**config.mk**
```make
export PLATFORM = ihp-sg13g2
export DESIGN_NAME = tap_controller
export DESIGN_NICKNAME = d
export VERILOG_FILES = /design/src/rtl/jtag_pkg.sv /design/src/rtl/tap_fsm.sv /design/src/rtl/tap_controller.sv
export SDC_FILE = /design/constraint.sdc
export NUM_CORES = 1
export LEC_CHECK = 0
export BUFFER_PORTS_ARGS = -buffer_cell sg13g2_buf_2
export CORE_AREA = 18 18 81 84
export DETAILED_ROUTE_END_ITERATION = 8
export DIE_AREA = 0 0 99 102
export SLEW_MARGIN = 15
export SYNTH_ARGS = -nofsm -noshare
export SYNTH_HDL_FRONTEND = slang
export SYNTH_SLANG_ARGS = --single-unit
```
**constraint.sdc**
```tcl
create_clock -name clk -period 1 [get_ports clk]
set_clock_uncertainty 0.05 [all_clocks]
set_input_delay 0.25 -clock clk [delete_from_list [all_inputs] [get_ports clk]]
set_output_delay 0.25 -clock clk [all_outputs]
set_load 0.05 [all_outputs]
```
**src/rtl/jtag_pkg.sv**
```systemverilog
`default_nettype none
// ============================================================================
//  Module      : jtag_pkg
//  Description : TAP state codes and instruction opcodes shared by the TAP
//                controller and its FSM.
//  Revision    : 1.0
// ============================================================================
package jtag_pkg;

    localparam logic [3:0] c_TLR      = 4'hF;
    localparam logic [3:0] c_RTI      = 4'hC;
    localparam logic [3:0] c_SEL_DR   = 4'h7;
    localparam logic [3:0] c_CAP_DR   = 4'h6;
    localparam logic [3:0] c_SH_DR    = 4'h2;
    localparam logic [3:0] c_EX1_DR   = 4'h1;
    localparam logic [3:0] c_PAUSE_DR = 4'h3;
    localparam logic [3:0] c_EX2_DR   = 4'h0;
    localparam logic [3:0] c_UPD_DR   = 4'h5;
    localparam logic [3:0] c_SEL_IR   = 4'h4;
    localparam logic [3:0] c_CAP_IR   = 4'hE;
    localparam logic [3:0] c_SH_IR    = 4'hA;
    localparam logic [3:0] c_EX1_IR   = 4'h9;
    localparam logic [3:0] c_PAUSE_IR = 4'hB;
    localparam logic [3:0] c_EX2_IR   = 4'h8;
    localparam logic [3:0] c_UPD_IR   = 4'hD;

    localparam logic [1:0] c_INSTR_SCAN   = 2'b01;
    localparam logic [1:0] c_INSTR_BYPASS = 2'b11;

endpackage
`default_nettype wire

```
**src/rtl/tap_fsm.sv**
```systemverilog
`default_nettype none
// ============================================================================
//  Module      : tap_fsm
//  Description : 16-state TAP state register with tms-driven next-state logic.
//  Revision    : 1.0
// ============================================================================
module tap_fsm
    import jtag_pkg::*;
(
    input  logic       clk,
    input  logic       reset,
    input  logic       tms,
    output logic [3:0] state
);

    logic [3:0] r_state;
    logic [3:0] w_next;

    always_comb begin
        w_next = c_TLR;
        case (r_state)
            c_TLR:      w_next = tms ? c_TLR    : c_RTI;
            c_RTI:      w_next = tms ? c_SEL_DR : c_RTI;
            c_SEL_DR:   w_next = tms ? c_SEL_IR : c_CAP_DR;
            c_CAP_DR:   w_next = tms ? c_EX1_DR : c_SH_DR;
            c_SH_DR:    w_next = tms ? c_EX1_DR : c_SH_DR;
            c_EX1_DR:   w_next = tms ? c_UPD_DR : c_PAUSE_DR;
            c_PAUSE_DR: w_next = tms ? c_EX2_DR : c_PAUSE_DR;
            c_EX2_DR:   w_next = tms ? c_UPD_DR : c_SH_DR;
            c_UPD_DR:   w_next = tms ? c_SEL_DR : c_RTI;
            c_SEL_IR:   w_next = tms ? c_TLR    : c_CAP_IR;
            c_CAP_IR:   w_next = tms ? c_EX1_IR : c_SH_IR;
            c_SH_IR:    w_next = tms ? c_EX1_IR : c_SH_IR;
            c_EX1_IR:   w_next = tms ? c_UPD_IR : c_PAUSE_IR;
            c_PAUSE_IR: w_next = tms ? c_EX2_IR : c_PAUSE_IR;
            c_EX2_IR:   w_next = tms ? c_UPD_IR : c_SH_IR;
            c_UPD_IR:   w_next = tms ? c_SEL_DR : c_RTI;
            default:    w_next = c_TLR;
        endcase
    end

    // Reset wins over tms, so a shift in progress is abandoned without an update.
    always_ff @(posedge clk) begin
        if (reset) begin
            r_state <= c_TLR;
        end else begin
            r_state <= w_next;
        end
    end

    assign state = r_state;

endmodule
`default_nettype wire

```
**src/rtl/tap_controller.sv**
```systemverilog
`default_nettype none
// ============================================================================
//  Module      : tap_controller
//  Description : TAP controller: strobe decode, bypass register and tdo mux.
//  Revision    : 1.0
// ============================================================================
module tap_controller
    import jtag_pkg::*;
#(
    parameter int                    IR_WIDTH     = 2,
    parameter logic [IR_WIDTH-1:0]   INSTR_SCAN   = IR_WIDTH'(c_INSTR_SCAN),
    parameter logic [IR_WIDTH-1:0]   INSTR_BYPASS = IR_WIDTH'(c_INSTR_BYPASS)
)(
    input  logic                clk,
    input  logic                reset,
    input  logic                tms,
    input  logic                tdi,
    input  logic [IR_WIDTH-1:0] instruction,
    input  logic                ir_tdo,
    input  logic                scan_tdo,
    output logic                ir_shift,
    output logic                ir_capture,
    output logic                ir_update,
    output logic                dr_shift,
    output logic                dr_capture,
    output logic                dr_update,
    output logic                scan_reset,
    output logic                tdo,
    output logic                tdo_en,
    output logic [3:0]          state
);

    logic r_bypass;
    logic w_sel_scan;
    logic w_sel_bypass;

    tap_fsm u_fsm (
        .clk   (clk),
        .reset (reset),
        .tms   (tms),
        .state (state)
    );

    // Only the SCAN opcode reaches scan_block; BYPASS and every unknown opcode use the bypass bit.
    assign w_sel_scan   = (instruction == INSTR_SCAN);
    assign w_sel_bypass = !w_sel_scan || (instruction == INSTR_BYPASS);

    assign ir_shift   = (state == c_SH_IR);
    assign ir_capture = (state == c_CAP_IR);
    assign ir_update  = (state == c_UPD_IR);
    assign dr_shift   = (state == c_SH_DR)  && w_sel_scan;
    assign dr_capture = (state == c_CAP_DR) && w_sel_scan;
    assign dr_update  = (state == c_UPD_DR) && w_sel_scan;
    assign scan_reset = (state == c_TLR);
    assign tdo_en     = (state == c_SH_IR) || (state == c_SH_DR);

    always_ff @(posedge clk) begin
        if (reset) begin
            r_bypass <= 1'b0;
        end else if (w_sel_bypass) begin
            if (state == c_CAP_DR) begin
                r_bypass <= 1'b0;
            end else if (state == c_SH_DR) begin
                r_bypass <= tdi;
            end
        end
    end

    always_comb begin
        tdo = 1'b0;
        if (state == c_SH_IR) begin
            tdo = ir_tdo;
        end else if (state == c_SH_DR) begin
            tdo = w_sel_scan ? scan_tdo : r_bypass;
        end
    end

endmodule
`default_nettype wire
```
==> impl_metrics.py, run 1 <==
metrics = {
    "sta": {
        "worst_pin_slew_ns": 0.170,
        "drv_slew": 0,
        "worst_slack_ns": -0.170,
        "worst_hold_slack_ns": 0.224,
        "drv_fanout": 0,
        "slew_headroom_pct": 93.2,
        "timing.final.crit_share_pct": 117,
        "max_freq_ghz": 0.855,
        "hold_viol": 0,
        "period_needed_ns": 1.17,
        "setup_viol": 9,
        "rsz0062_at_grt": "yes",
    },
    "routing": {
        "wl_um": 1930,
        "via_per_inst": 4.85,
        "detail-route-antenna-nets": 0,
        "wl_per_cell_um": 22.7,
        "route.detailed.drc": 0,
        "first_pass_iters": 4,
        "drtIter0Drc": 50,
        "num_vias": 412,
    },
    "global_routing": {
        "grt_overflow_total": 0,
        "gr-usage-all-layers_pct": 2.84,
        "grt_max_degree": 8,
        "antenna_found_initial": 0,
        "grt_pass1_wl_um": 2980,
        "first_global_vias": 453,
    },
    "placement": {
        "io_buffer_count": 20,
        "dp_hpwl_um": 1570,
        "dp_cells": 77,
        "gp_congestion": 0.486,
        "dpl-instance-area_um2": 960,
    },
    "min_path": {
        "min_to": "r_bypass",
        "hold_class": "primary input to flip-flop",
        "min_from": "reset",
        "holdPathStages": 2,
    },
    "clock_network": {
        "clock_latency_ns": 0.14,
        "cts-root-buf": "buf_2",
        "htreeDepth": 1,
        "clk_path_buf_depth": 2,
        "clock_sinks": 5,
        "path_clk_slew_ns": 0.03,
        "numCtsBuffers": 3,
        "tritoncts": "built",
    },
    "critical_path": {
        "cp_common_cell": "mux2_1",
        "cp.arrival_ns": 0.87,
        "cp_max_fo": 3,
        "cp-end-kind": "output port",
        "crit-reg2reg-launch": "u_fsm.state[0]",
        "crit_family": "multiplexers",
        "path_class": "primary input to output port",
        "slowest_delay_ns": 0.17,
        "crit_buf_inv": 2,
        "crit_required_ns": 0.70,
        "worstReg2RegEnd": "r_bypass",
        "cp_cell_sequence": "buf_16, nor2b_2, mux2_1, mux2_1, and2_2, buf_8",
        "slowest_stage": "mux2_1",
        "regToRegSetupSlack_ns": 0.10,
        "critPathLaunch": "instruction[0]",
        "worstRegToRegCells": 5,
        "cp-start-kind": "primary input",
    },
    "finish": {
        "drive_gt1_share_pct": 45.9,
        "layout_commonest_cell": "buf_2",
        "nNetsFinal": 94,
        "utilization_pct": 28.7,
        "final_cell_mix": "16 x buf_2, 11 x buf_1, 6 x buf_8, 5 x tiehi",
        "design_area_mm2": 0.00115,
        "stdcell_count": 85,
        "antennaDiodeCount": 0,
        "syn_to_final_growth_pct": 71.8,
    },
    "synthesis": {
        "synth-seq-area-share_pct": 36.6,
        "ys_ff_latch": 5,
        "yosys_warnings": 1,
        "ys.flop_type": "dfrbpq_1",
        "avgSynthCellArea_um2": 14.6,
        "synth_area_leaders": "dfrbpq_1 37%, mux2_1 8.1%, a21oi_1 4.1%",
        "synth_top_area_share_pct": 36.6,
        "synth_cell_types": 23,
        "netlist_area_um2": 670,
        "yosys.area.top_type": "dfrbpq_1",
        "synthCells": 46,
    },
    "die": {
        "rows": 17,
        "ios": 21,
        "core_area_mm2": 0.00401,
        "fp.dieH_um": 102,
        "initial_core_util_pct": 16.7,
        "dieArea_mm2": 0.0101,
        "tap_cells": 0,
        "die_width_um": 99,
    },
    "power_and_ir_drop": {
        "vdd_drop_max_mv": 10.7,
        "p_leak_nw": 185,
        "p_per_area_mw_per_mm2": 522,
        "power_mw": 0.601,
    },
    "run": {
        "cap_viol_max_count": 0,
    },
    "status": {
        "violations": "negative setup slack",
        "status": "finished with violations",
    },
}
per-stage QoR:
stage | TNS (ns) | worst slack [ns]
floorplan | -1.10 | -0.210
global placement | -0.572 | -0.195
detailed placement | -0.670 | -0.228
CTS | -0.996 | -0.179
global route | -1.49 | -0.214
finish | -0.956 | -0.170
layer usage:
metal / global-route usage (%) / wire length, um
Metal4: 0 / 0
Metal3: 4.05 / 817
Metal5: 0 / 0
Metal2: 7.66 / 1110
synthesized netlist by cell type, types with 2 or more instances:
library cell / n
mux2_1: 3
inv_1: 3
nand2_1: 3
a21o_1: 2
a21oi_1: 3
nor2b_2: 2
nor2_1: 3
nand2b_1: 2
o21ai_1: 3
dfrbpq_1: 5
and2_1: 3
nor3_1: 3
cell families (layout without fill, tap and decap cells):
| kind of cell | count (synthesis) | in the layout | synth area share [%] |
|---|---|---|---|
| other | 1 | 5 | 1.08 |
| AO/OA/AOI/OAI | 9 | 9 | 13.5 |
| buffers and inverters | 4 | 39 | 4.61 |
| AND/OR/NAND/NOR | 24 | 24 | 36.0 |
| multiplexers | 3 | 3 | 8.13 |
| flip-flops | 5 | 5 | 36.6 |
report_power, final:
part           switching, mW  internal, mW
sequential            0.0133         0.278
combinational          0.116        0.0809
clock                 0.0506        0.0618
total                  0.180         0.421
area by class of cell:
| cell class | instances | area, um2 |
|---|---|---|
| tie cells | 5 | 36.3 |
| multi-input cells | 36 | 414 |
| flip-flops and latches | 5 | 252 |
| repair buffers | 32 | 399 |
| clock inverters | 1 | 5.44 |
| clock buffers | 3 | 27.2 |
| fillers | 287 | 2860 |
| inverters | 3 | 16.3 |
how the worst max path moves through the flow:
stage / endpoint / slack [ns] / cells after the start
CTS: tdo / -0.18 / 6
global route: tdo / -0.21 / 6
finish: tdo / -0.17 / 6
detailed placement: tdo / -0.23 / 6
global placement: tdo / -0.19 / 6
floorplan: dr_shift / -0.21 / 3
state kept, by name (all words and copies together) (netlist names):
signal	flops
r_bypass	1
u_fsm.state	4
what timing repair did:
item	in CTS	in global routing
gates resized for setup	14	1
setup buffers	3	1
hold buffers	0	0
pin swaps	2	0
endpoints found under the setup margin	9	10
gates cloned	0	0
hold endpoints to repair	0	0
Note: power is estimated with default switching activity, not from simulation.
==> inputs of run 2 (changes only) <==
--- a/config.mk
+++ b/config.mk
@@ -7,8 +7,10 @@
 export LEC_CHECK = 0
 export BUFFER_PORTS_ARGS = -buffer_cell sg13g2_buf_2
 export CORE_AREA = 18 18 81 84
+export CTS_CLUSTER_DIAMETER = 30
 export DETAILED_ROUTE_END_ITERATION = 8
 export DIE_AREA = 0 0 99 102
+export REMOVE_ABC_BUFFERS = 1
 export SLEW_MARGIN = 15
 export SYNTH_ARGS = -nofsm -noshare
 export SYNTH_HDL_FRONTEND = slang
==> run 2 against run 1 <==
Against the previous run:
- the run still ends with negative setup slack unresolved
- die area unchanged
- first-iteration DRC count fell by 34%
- sequential cell count did not move
- count of clock-buffer cells in the layout stayed put
- maximum frequency down 0.81%
- utilization rose by 4.1 points
- sequential power hardly changed
- worst setup slack lost 0.0095 ns
- total power up 12%
- critical path type unchanged
==> impl_metrics.py, run 2 (synthesis gave the netlist of run 1 again) <==
metrics = {
    "global_routing": {
        "antenna_found_initial": 0,
        "grt_max_degree": 8,
        "grt_pass1_wl_um": 3090,
        "grt_overflow_total": 0,
        "gr-usage-all-layers_pct": 2.80,
        "first_global_vias": 509,
    },
    "routing": {
        "first_pass_iters": 3,
        "via_per_inst": 4.82,
        "detail-route-antenna-nets": 0,
        "drtIter0Drc": 33,
        "wl_per_cell_um": 20.5,
        "route.detailed.drc": 0,
        "wl_um": 1870,
        "num_vias": 439,
    },
    "finish": {
        "largest_reg_flops": 4,
        "syn_to_final_growth_pct": 96.2,
        "drive_gt1_share_pct": 48.4,
        "stdcell_count": 91,
        "antennaDiodeCount": 0,
        "layout_commonest_cell": "buf_8",
        "final_cell_mix": "16 x buf_8, 13 x buf_1, 12 x buf_2, 5 x tiehi, 4 x dfrbpq_2",
        "multi_input_area_um2": 415,
        "num-fill-cells": 275,
        "layout.area.seq_um2": 252,
        "nNetsFinal": 100,
    },
    "sta": {
        "worst_pin_slew_ns": 0.118,
        "timing.final.crit_share_pct": 118,
        "hold_viol": 0,
        "worst_slack_ns": -0.180,
        "final.setup.tns_ns": -0.592,
        "slew_headroom_pct": 95.3,
        "rsz0062_at_grt": "yes",
        "max_freq_ghz": 0.848,
        "drv_slew": 0,
        "setup_viol": 6,
        "drv_fanout": 0,
        "period_needed_ns": 1.18,
    },
    "placement": {
        "dp_cells": 80,
        "io_buffer_count": 20,
        "gp_congestion": 0.461,
        "dp_hpwl_um": 1440,
    },
    "critical_path": {
        "cp-end-kind": "output port",
        "crit_required_ns": 0.70,
        "cp-start-kind": "primary input",
        "path_class": "primary input to output port",
        "cp.arrival_ns": 0.88,
        "slowest_delay_ns": 0.17,
        "crit_family": "multiplexers",
        "crit_buf_inv": 2,
        "cp_cell_sequence": "buf_8, nor2b_2, mux2_1, mux2_1, and2_1, buf_8",
        "regToRegSetupSlack_ns": 0.08,
        "slowest_stage": "mux2_1",
        "cp_max_fo": 3,
    },
    "clock_network": {
        "htreeDepth": 1,
        "clock_sinks": 5,
        "clk_path_buf_depth": 2,
        "path_clk_slew_ns": 0.04,
        "tritoncts": "built",
        "numCtsBuffers": 3,
        "clock_latency_ns": 0.14,
        "cts-root-buf": "buf_2",
    },
    "status": {
        "violations": "negative setup slack",
        "status": "finished with violations",
    },
    "die": {
        "dieArea_mm2": 0.0101,
        "initial_core_util_pct": 16.7,
        "fp.dieH_um": 102,
        "core_area_mm2": 0.00401,
        "die_width_um": 99,
        "tap_cells": 0,
        "rows": 17,
        "ios": 21,
    },
    "power_and_ir_drop": {
        "power_mw": 0.673,
        "p_per_area_mw_per_mm2": 512,
        "vdd_drop_max_mv": 2.29,
        "p_leak_nw": 180,
    },
    "run": {
        "cap_viol_max_count": 0,
    },
    "min_path": {
        "hold_class": "primary input to flip-flop",
    },
}
-- run 2: changes by cell type in the layout (fill, tap and decap cells not counted), moves of 2 or more --
| cell | change |
|---|---|
| and2_1 | +3 |
| buf_2 | -4 |
| and2_2 | -3 |
| buf_1 | +2 |
| inv_1 | -2 |
| buf_8 | +10 |
-- run 2: final timing paths --
kind                                      from        to  depth (start not counted)
worst max-delay path            instruction[0]       tdo                          6
worst min-delay path                     reset  r_bypass                          2
worst max register to register  u_fsm.state[0]  r_bypass                          6
worst min register to register        r_bypass  r_bypass                          2
-- run 2: timing repair --
action                                  in CTS  in global routing
setup buffers                                8                  1
gates resized for setup                     36                 10
endpoints found under the setup margin      11                 13
hold buffers                                 0                  0
pin swaps                                    4                  6
-- run 2: layer usage --
layer	wire, um	part of all wire (%)	vias to the layer above	track usage (%)
Metal1	-	-	246	-
Metal2	1050	56	191	6.63
Metal3	811	43	2	4.72
Metal4	10	0.53	0	0
Metal5	0	0	-	0
-- run 2: area by class of cell --
type                       count  area share, %
clock buffer                   3           2.07
clock inverter                 1          0.414
inverter                       3           1.80
multi-input combinational     36           31.6
sequential                     5           19.2
tie                            5           2.76
timing repair buffer          38           42.1
-- run 2: power by group --
part | switching, mW | internal, mW
combinational | 0.134 | 0.139
sequential | 0.0108 | 0.278
clock | 0.0494 | 0.0618
total | 0.194 | 0.478
-- run 2: metrics by stage --
| stage | instance area, um2 | hold WS (ns) | utilization [%] | worst slack (ns) |
|---|---|---|---|---|
| after floorplan | 684 | 0.221 | - | -0.531 |
| after global placement | 945 | 0.239 | 23.6 | -0.198 |
| after detailed placement | 945 | 0.246 | 23.6 | -0.209 |
| after CTS | 1250 | 0.213 | 31.2 | -0.178 |
| after global routing | 1310 | 0.216 | 32.8 | -0.211 |
| final | 1310 | 0.208 | 32.8 | -0.180 |
==> inputs of run 3 (changes only) <==
--- a/config.mk
+++ b/config.mk
@@ -5,6 +5,7 @@
 export SDC_FILE = /design/constraint.sdc
 export NUM_CORES = 1
 export LEC_CHECK = 0
+export ABC_AREA = 1
 export BUFFER_PORTS_ARGS = -buffer_cell sg13g2_buf_2
 export CORE_AREA = 18 18 81 84
 export CTS_CLUSTER_DIAMETER = 30
==> constraint.sdc (replaced) <==
create_clock -name clk -period 1.2 [get_ports clk]
set_clock_uncertainty 0.05 [all_clocks]
set_input_delay 0.3 -clock clk [delete_from_list [all_inputs] [get_ports clk]]
set_output_delay 0.3 -clock clk [all_outputs]
set_load 0.05 [all_outputs]
==> run 3 against run 2 <==
Against the previous run:
- the run now ends clean
- worst setup slack gained 0.19 ns
- register-to-register slack gained 0.27 ns
- sequential share of layout area is 2.0 points higher
- total power increased by 8.5%
- synthesized cell count is 35% higher
- sequential power is 4% lower
- global-route usage down 0.052 points
- worst hold slack improved by 0.095 ns
- non-clock buffer count shrank 7
- critical path type is now flip-flop to output port
==> impl_metrics.py, run 3 <==
metrics = {
    "status": {
        "status": "finished clean",
    },
    "finish": {
        "design_area_mm2": 0.00118,
        "final_cell_mix": "15 x buf_2, 14 x nand2_1, 11 x buf_1, 9 x nor2_1, 7 x buf_8",
        "largest_reg_flops": 4,
        "drive_gt1_share_pct": 40.6,
        "syn_to_final_growth_pct": 66.2,
        "layout_commonest_cell": "buf_2",
        "antennaDiodeCount": 0,
        "nNetsFinal": 110,
        "num-fill-cells": 296,
        "utilization_pct": 29.4,
    },
    "clock_network": {
        "postCtsHoldBufs": 0,
        "tritoncts": "built",
        "cts-root-buf": "buf_2",
        "clk_path_buf_depth": 2,
        "htreeDepth": 1,
        "clock_latency_ns": 0.14,
        "path_clk_slew_ns": 0.04,
        "clock_sinks": 5,
        "numCtsBuffers": 3,
    },
    "sta": {
        "hold_viol": 0,
        "rsz0062_at_grt": "yes",
        "period_needed_ns": 1.19,
        "drv_slew": 0,
        "setup_viol": 0,
        "slew_headroom_pct": 94.4,
        "max_freq_ghz": 0.840,
        "drv_fanout": 0,
        "timing.final.crit_share_pct": 99.2,
        "worst_pin_slew_ns": 0.140,
    },
    "min_path": {
        "min_from": "tdi",
        "hold_class": "primary input to flip-flop",
        "min_to": "r_bypass",
        "holdPathStages": 3,
    },
    "routing": {
        "first_pass_iters": 4,
        "route.detailed.drc": 0,
        "wl_metal4_um": 10,
        "wl_um": 1920,
        "metal3WireLength_um": 861,
        "wl_metal2_um": 1050,
        "num_vias": 468,
        "highest_layer": "Metal4",
        "drtIter0Drc": 15,
        "detail-route-antenna-nets": 0,
        "via_per_inst": 4.63,
        "wl_per_cell_um": 19.0,
    },
    "placement": {
        "dp_hpwl_um": 1520,
        "dpl-instance-area_um2": 949,
        "io_buffer_count": 20,
        "gp_congestion": 0.464,
    },
    "power_and_ir_drop": {
        "intPower_mw": 0.433,
        "vdd_drop_max_mv": 3.30,
        "switching_share_pct": 40.6,
        "sequentialPowerShare_pct": 38.2,
        "p_sw_mw": 0.296,
        "p_per_area_mw_per_mm2": 619,
        "power_frac_comb_pct": 49.2,
        "power.share.clock_pct": 12.6,
        "p_leak_nw": 181,
    },
    "critical_path": {
        "crit-reg2reg-launch": "u_fsm.state[1]",
        "cp-end-kind": "output port",
        "cp-start-kind": "flip-flop",
        "crit_required_ns": 0.85,
        "worstReg2RegEnd": "u_fsm.state[1]",
        "cp_max_fo": 4,
        "cp_cell_sequence": "inv_4, nor2_2, inv_2, nor3_2, nor2b_2, buf_8",
        "regToRegSetupSlack_ns": 0.35,
        "path_class": "flip-flop to output port",
        "slowest_stage": "dfrbpq_2",
        "worstRegToRegCells": 6,
        "cp.arrival_ns": 0.84,
        "slowest_delay_ns": 0.20,
    },
    "die": {
        "core_area_mm2": 0.00401,
        "tap_cells": 0,
        "initial_core_util_pct": 17.7,
        "rows": 17,
        "dieArea_mm2": 0.0101,
        "die_width_um": 99,
        "ios": 21,
        "fp.dieH_um": 102,
    },
    "global_routing": {
        "grt_max_degree": 8,
        "first_global_vias": 521,
        "antenna_found_initial": 0,
        "grt_pass1_wl_um": 3020,
        "grt_overflow_total": 0,
        "gr-usage-all-layers_pct": 2.74,
    },
    "synthesis": {
        "ys_ff_latch": 5,
        "avgSynthCellArea_um2": 11.4,
        "synth_cell_types": 17,
        "yosys_warnings": 1,
        "netlist_area_um2": 709,
        "yosys.area.top_type": "dfrbpq_1",
        "synth_top_area_share_pct": 34.5,
        "synthCells": 62,
        "synthTopCellsByCount": "15 x nand2_1, 13 x nor2_1, 5 x dfrbpq_1, 5 x inv_1, 5 x nor3_1",
        "ys.flop_type": "dfrbpq_1",
        "synth.most_common_cell": "nand2_1",
        "synth-seq-area-share_pct": 34.5,
        "synth_area_leaders": "dfrbpq_1 35%, nand2_1 15%, nor2_1 13%",
    },
    "run": {
        "cap_viol_max_count": 0,
    },
}
## run 3: final cells by class
cell class	count	area (um2)	share of cell area (%)
clock buffers	3	27.2	2.31
clock inverters	1	5.44	0.462
inverters	8	61.7	5.23
multi-input cells	48	430	36.5
flip-flops and latches	5	250	21.2
tie cells	5	36.3	3.08
repair buffers	31	368	31.2
## run 3: repair_timing
| item | in CTS | in global routing |
|---|---|---|
| pin swaps | 0 | 2 |
| endpoints found under the setup margin | 5 | 8 |
| gates resized for setup | 9 | 17 |
| setup buffers | 5 | 2 |
## run 3: logic make-up (layout without fill, tap and decap cells)
logic type	Yosys count	in the layout	synth area share, %
buffers and inverters	8	43	7.93
flip-flops	5	5	34.5
AO/OA/AOI/OAI	5	5	6.39
other	1	5	1.02
AND/OR/NAND/NOR	43	43	50.1
## run 3: worst max path at each step
stage / end / startpoint / cells after the start
4_1_cts: scan_reset / u_fsm.state[1] / 4
6_report: dr_shift / u_fsm.state[1] / 6
3_5_place_dp: dr_update / instruction[1] / 6
5_1_grt: dr_shift / u_fsm.state[1] / 6
2_1_floorplan: dr_update / u_fsm.state[2] / 4
3_3_place_gp: dr_update / instruction[1] / 6
## run 3: metal layers
metal	GRT usage, %	vias to the layer above
Metal1	-	272
Metal2	6.49	194
Metal3	4.65	2
Metal4	0	0
Metal5	0	-
## run 3: power by group through the flow
stage          clock network, mW  registers [mW]  logic (mW)
3_3_place_gp                   0           0.279       0.304
2_1_floorplan                  0           0.330       0.159
4_1_cts                   0.0972           0.278       0.322
3_5_place_dp                   0           0.279       0.305
5_1_grt                    0.108           0.280       0.388
6_report                  0.0923           0.278       0.359
## run 3: worst max-delay path: cells and delay by family (launching register included)
| kind | cells | cell delay, ns |
|---|---|---|
| and+or+nand+nor | 3 | 0.32 |
| DFF | 1 | 0.20 |
| buffers and inverters | 3 | 0.18 |
## run 3: stage by stage
step / hold WS [ns] / worst slack [ns] / instances / TNS (ns) / power, mW
after floorplan: 0.276 / -0.242 / 66 / -1.07 / 0.489
after global placement: 0.305 / -0.0158 / 90 / -0.0158 / 0.583
after detailed placement: 0.311 / -0.0441 / 90 / -0.0698 / 0.584
after CTS: 0.299 / 0.00641 / 99 / 0 / 0.697
after global routing: 0.310 / -0.0522 / 101 / -0.186 / 0.776
final: 0.303 / 0.00963 / 101 / 0 / 0.730
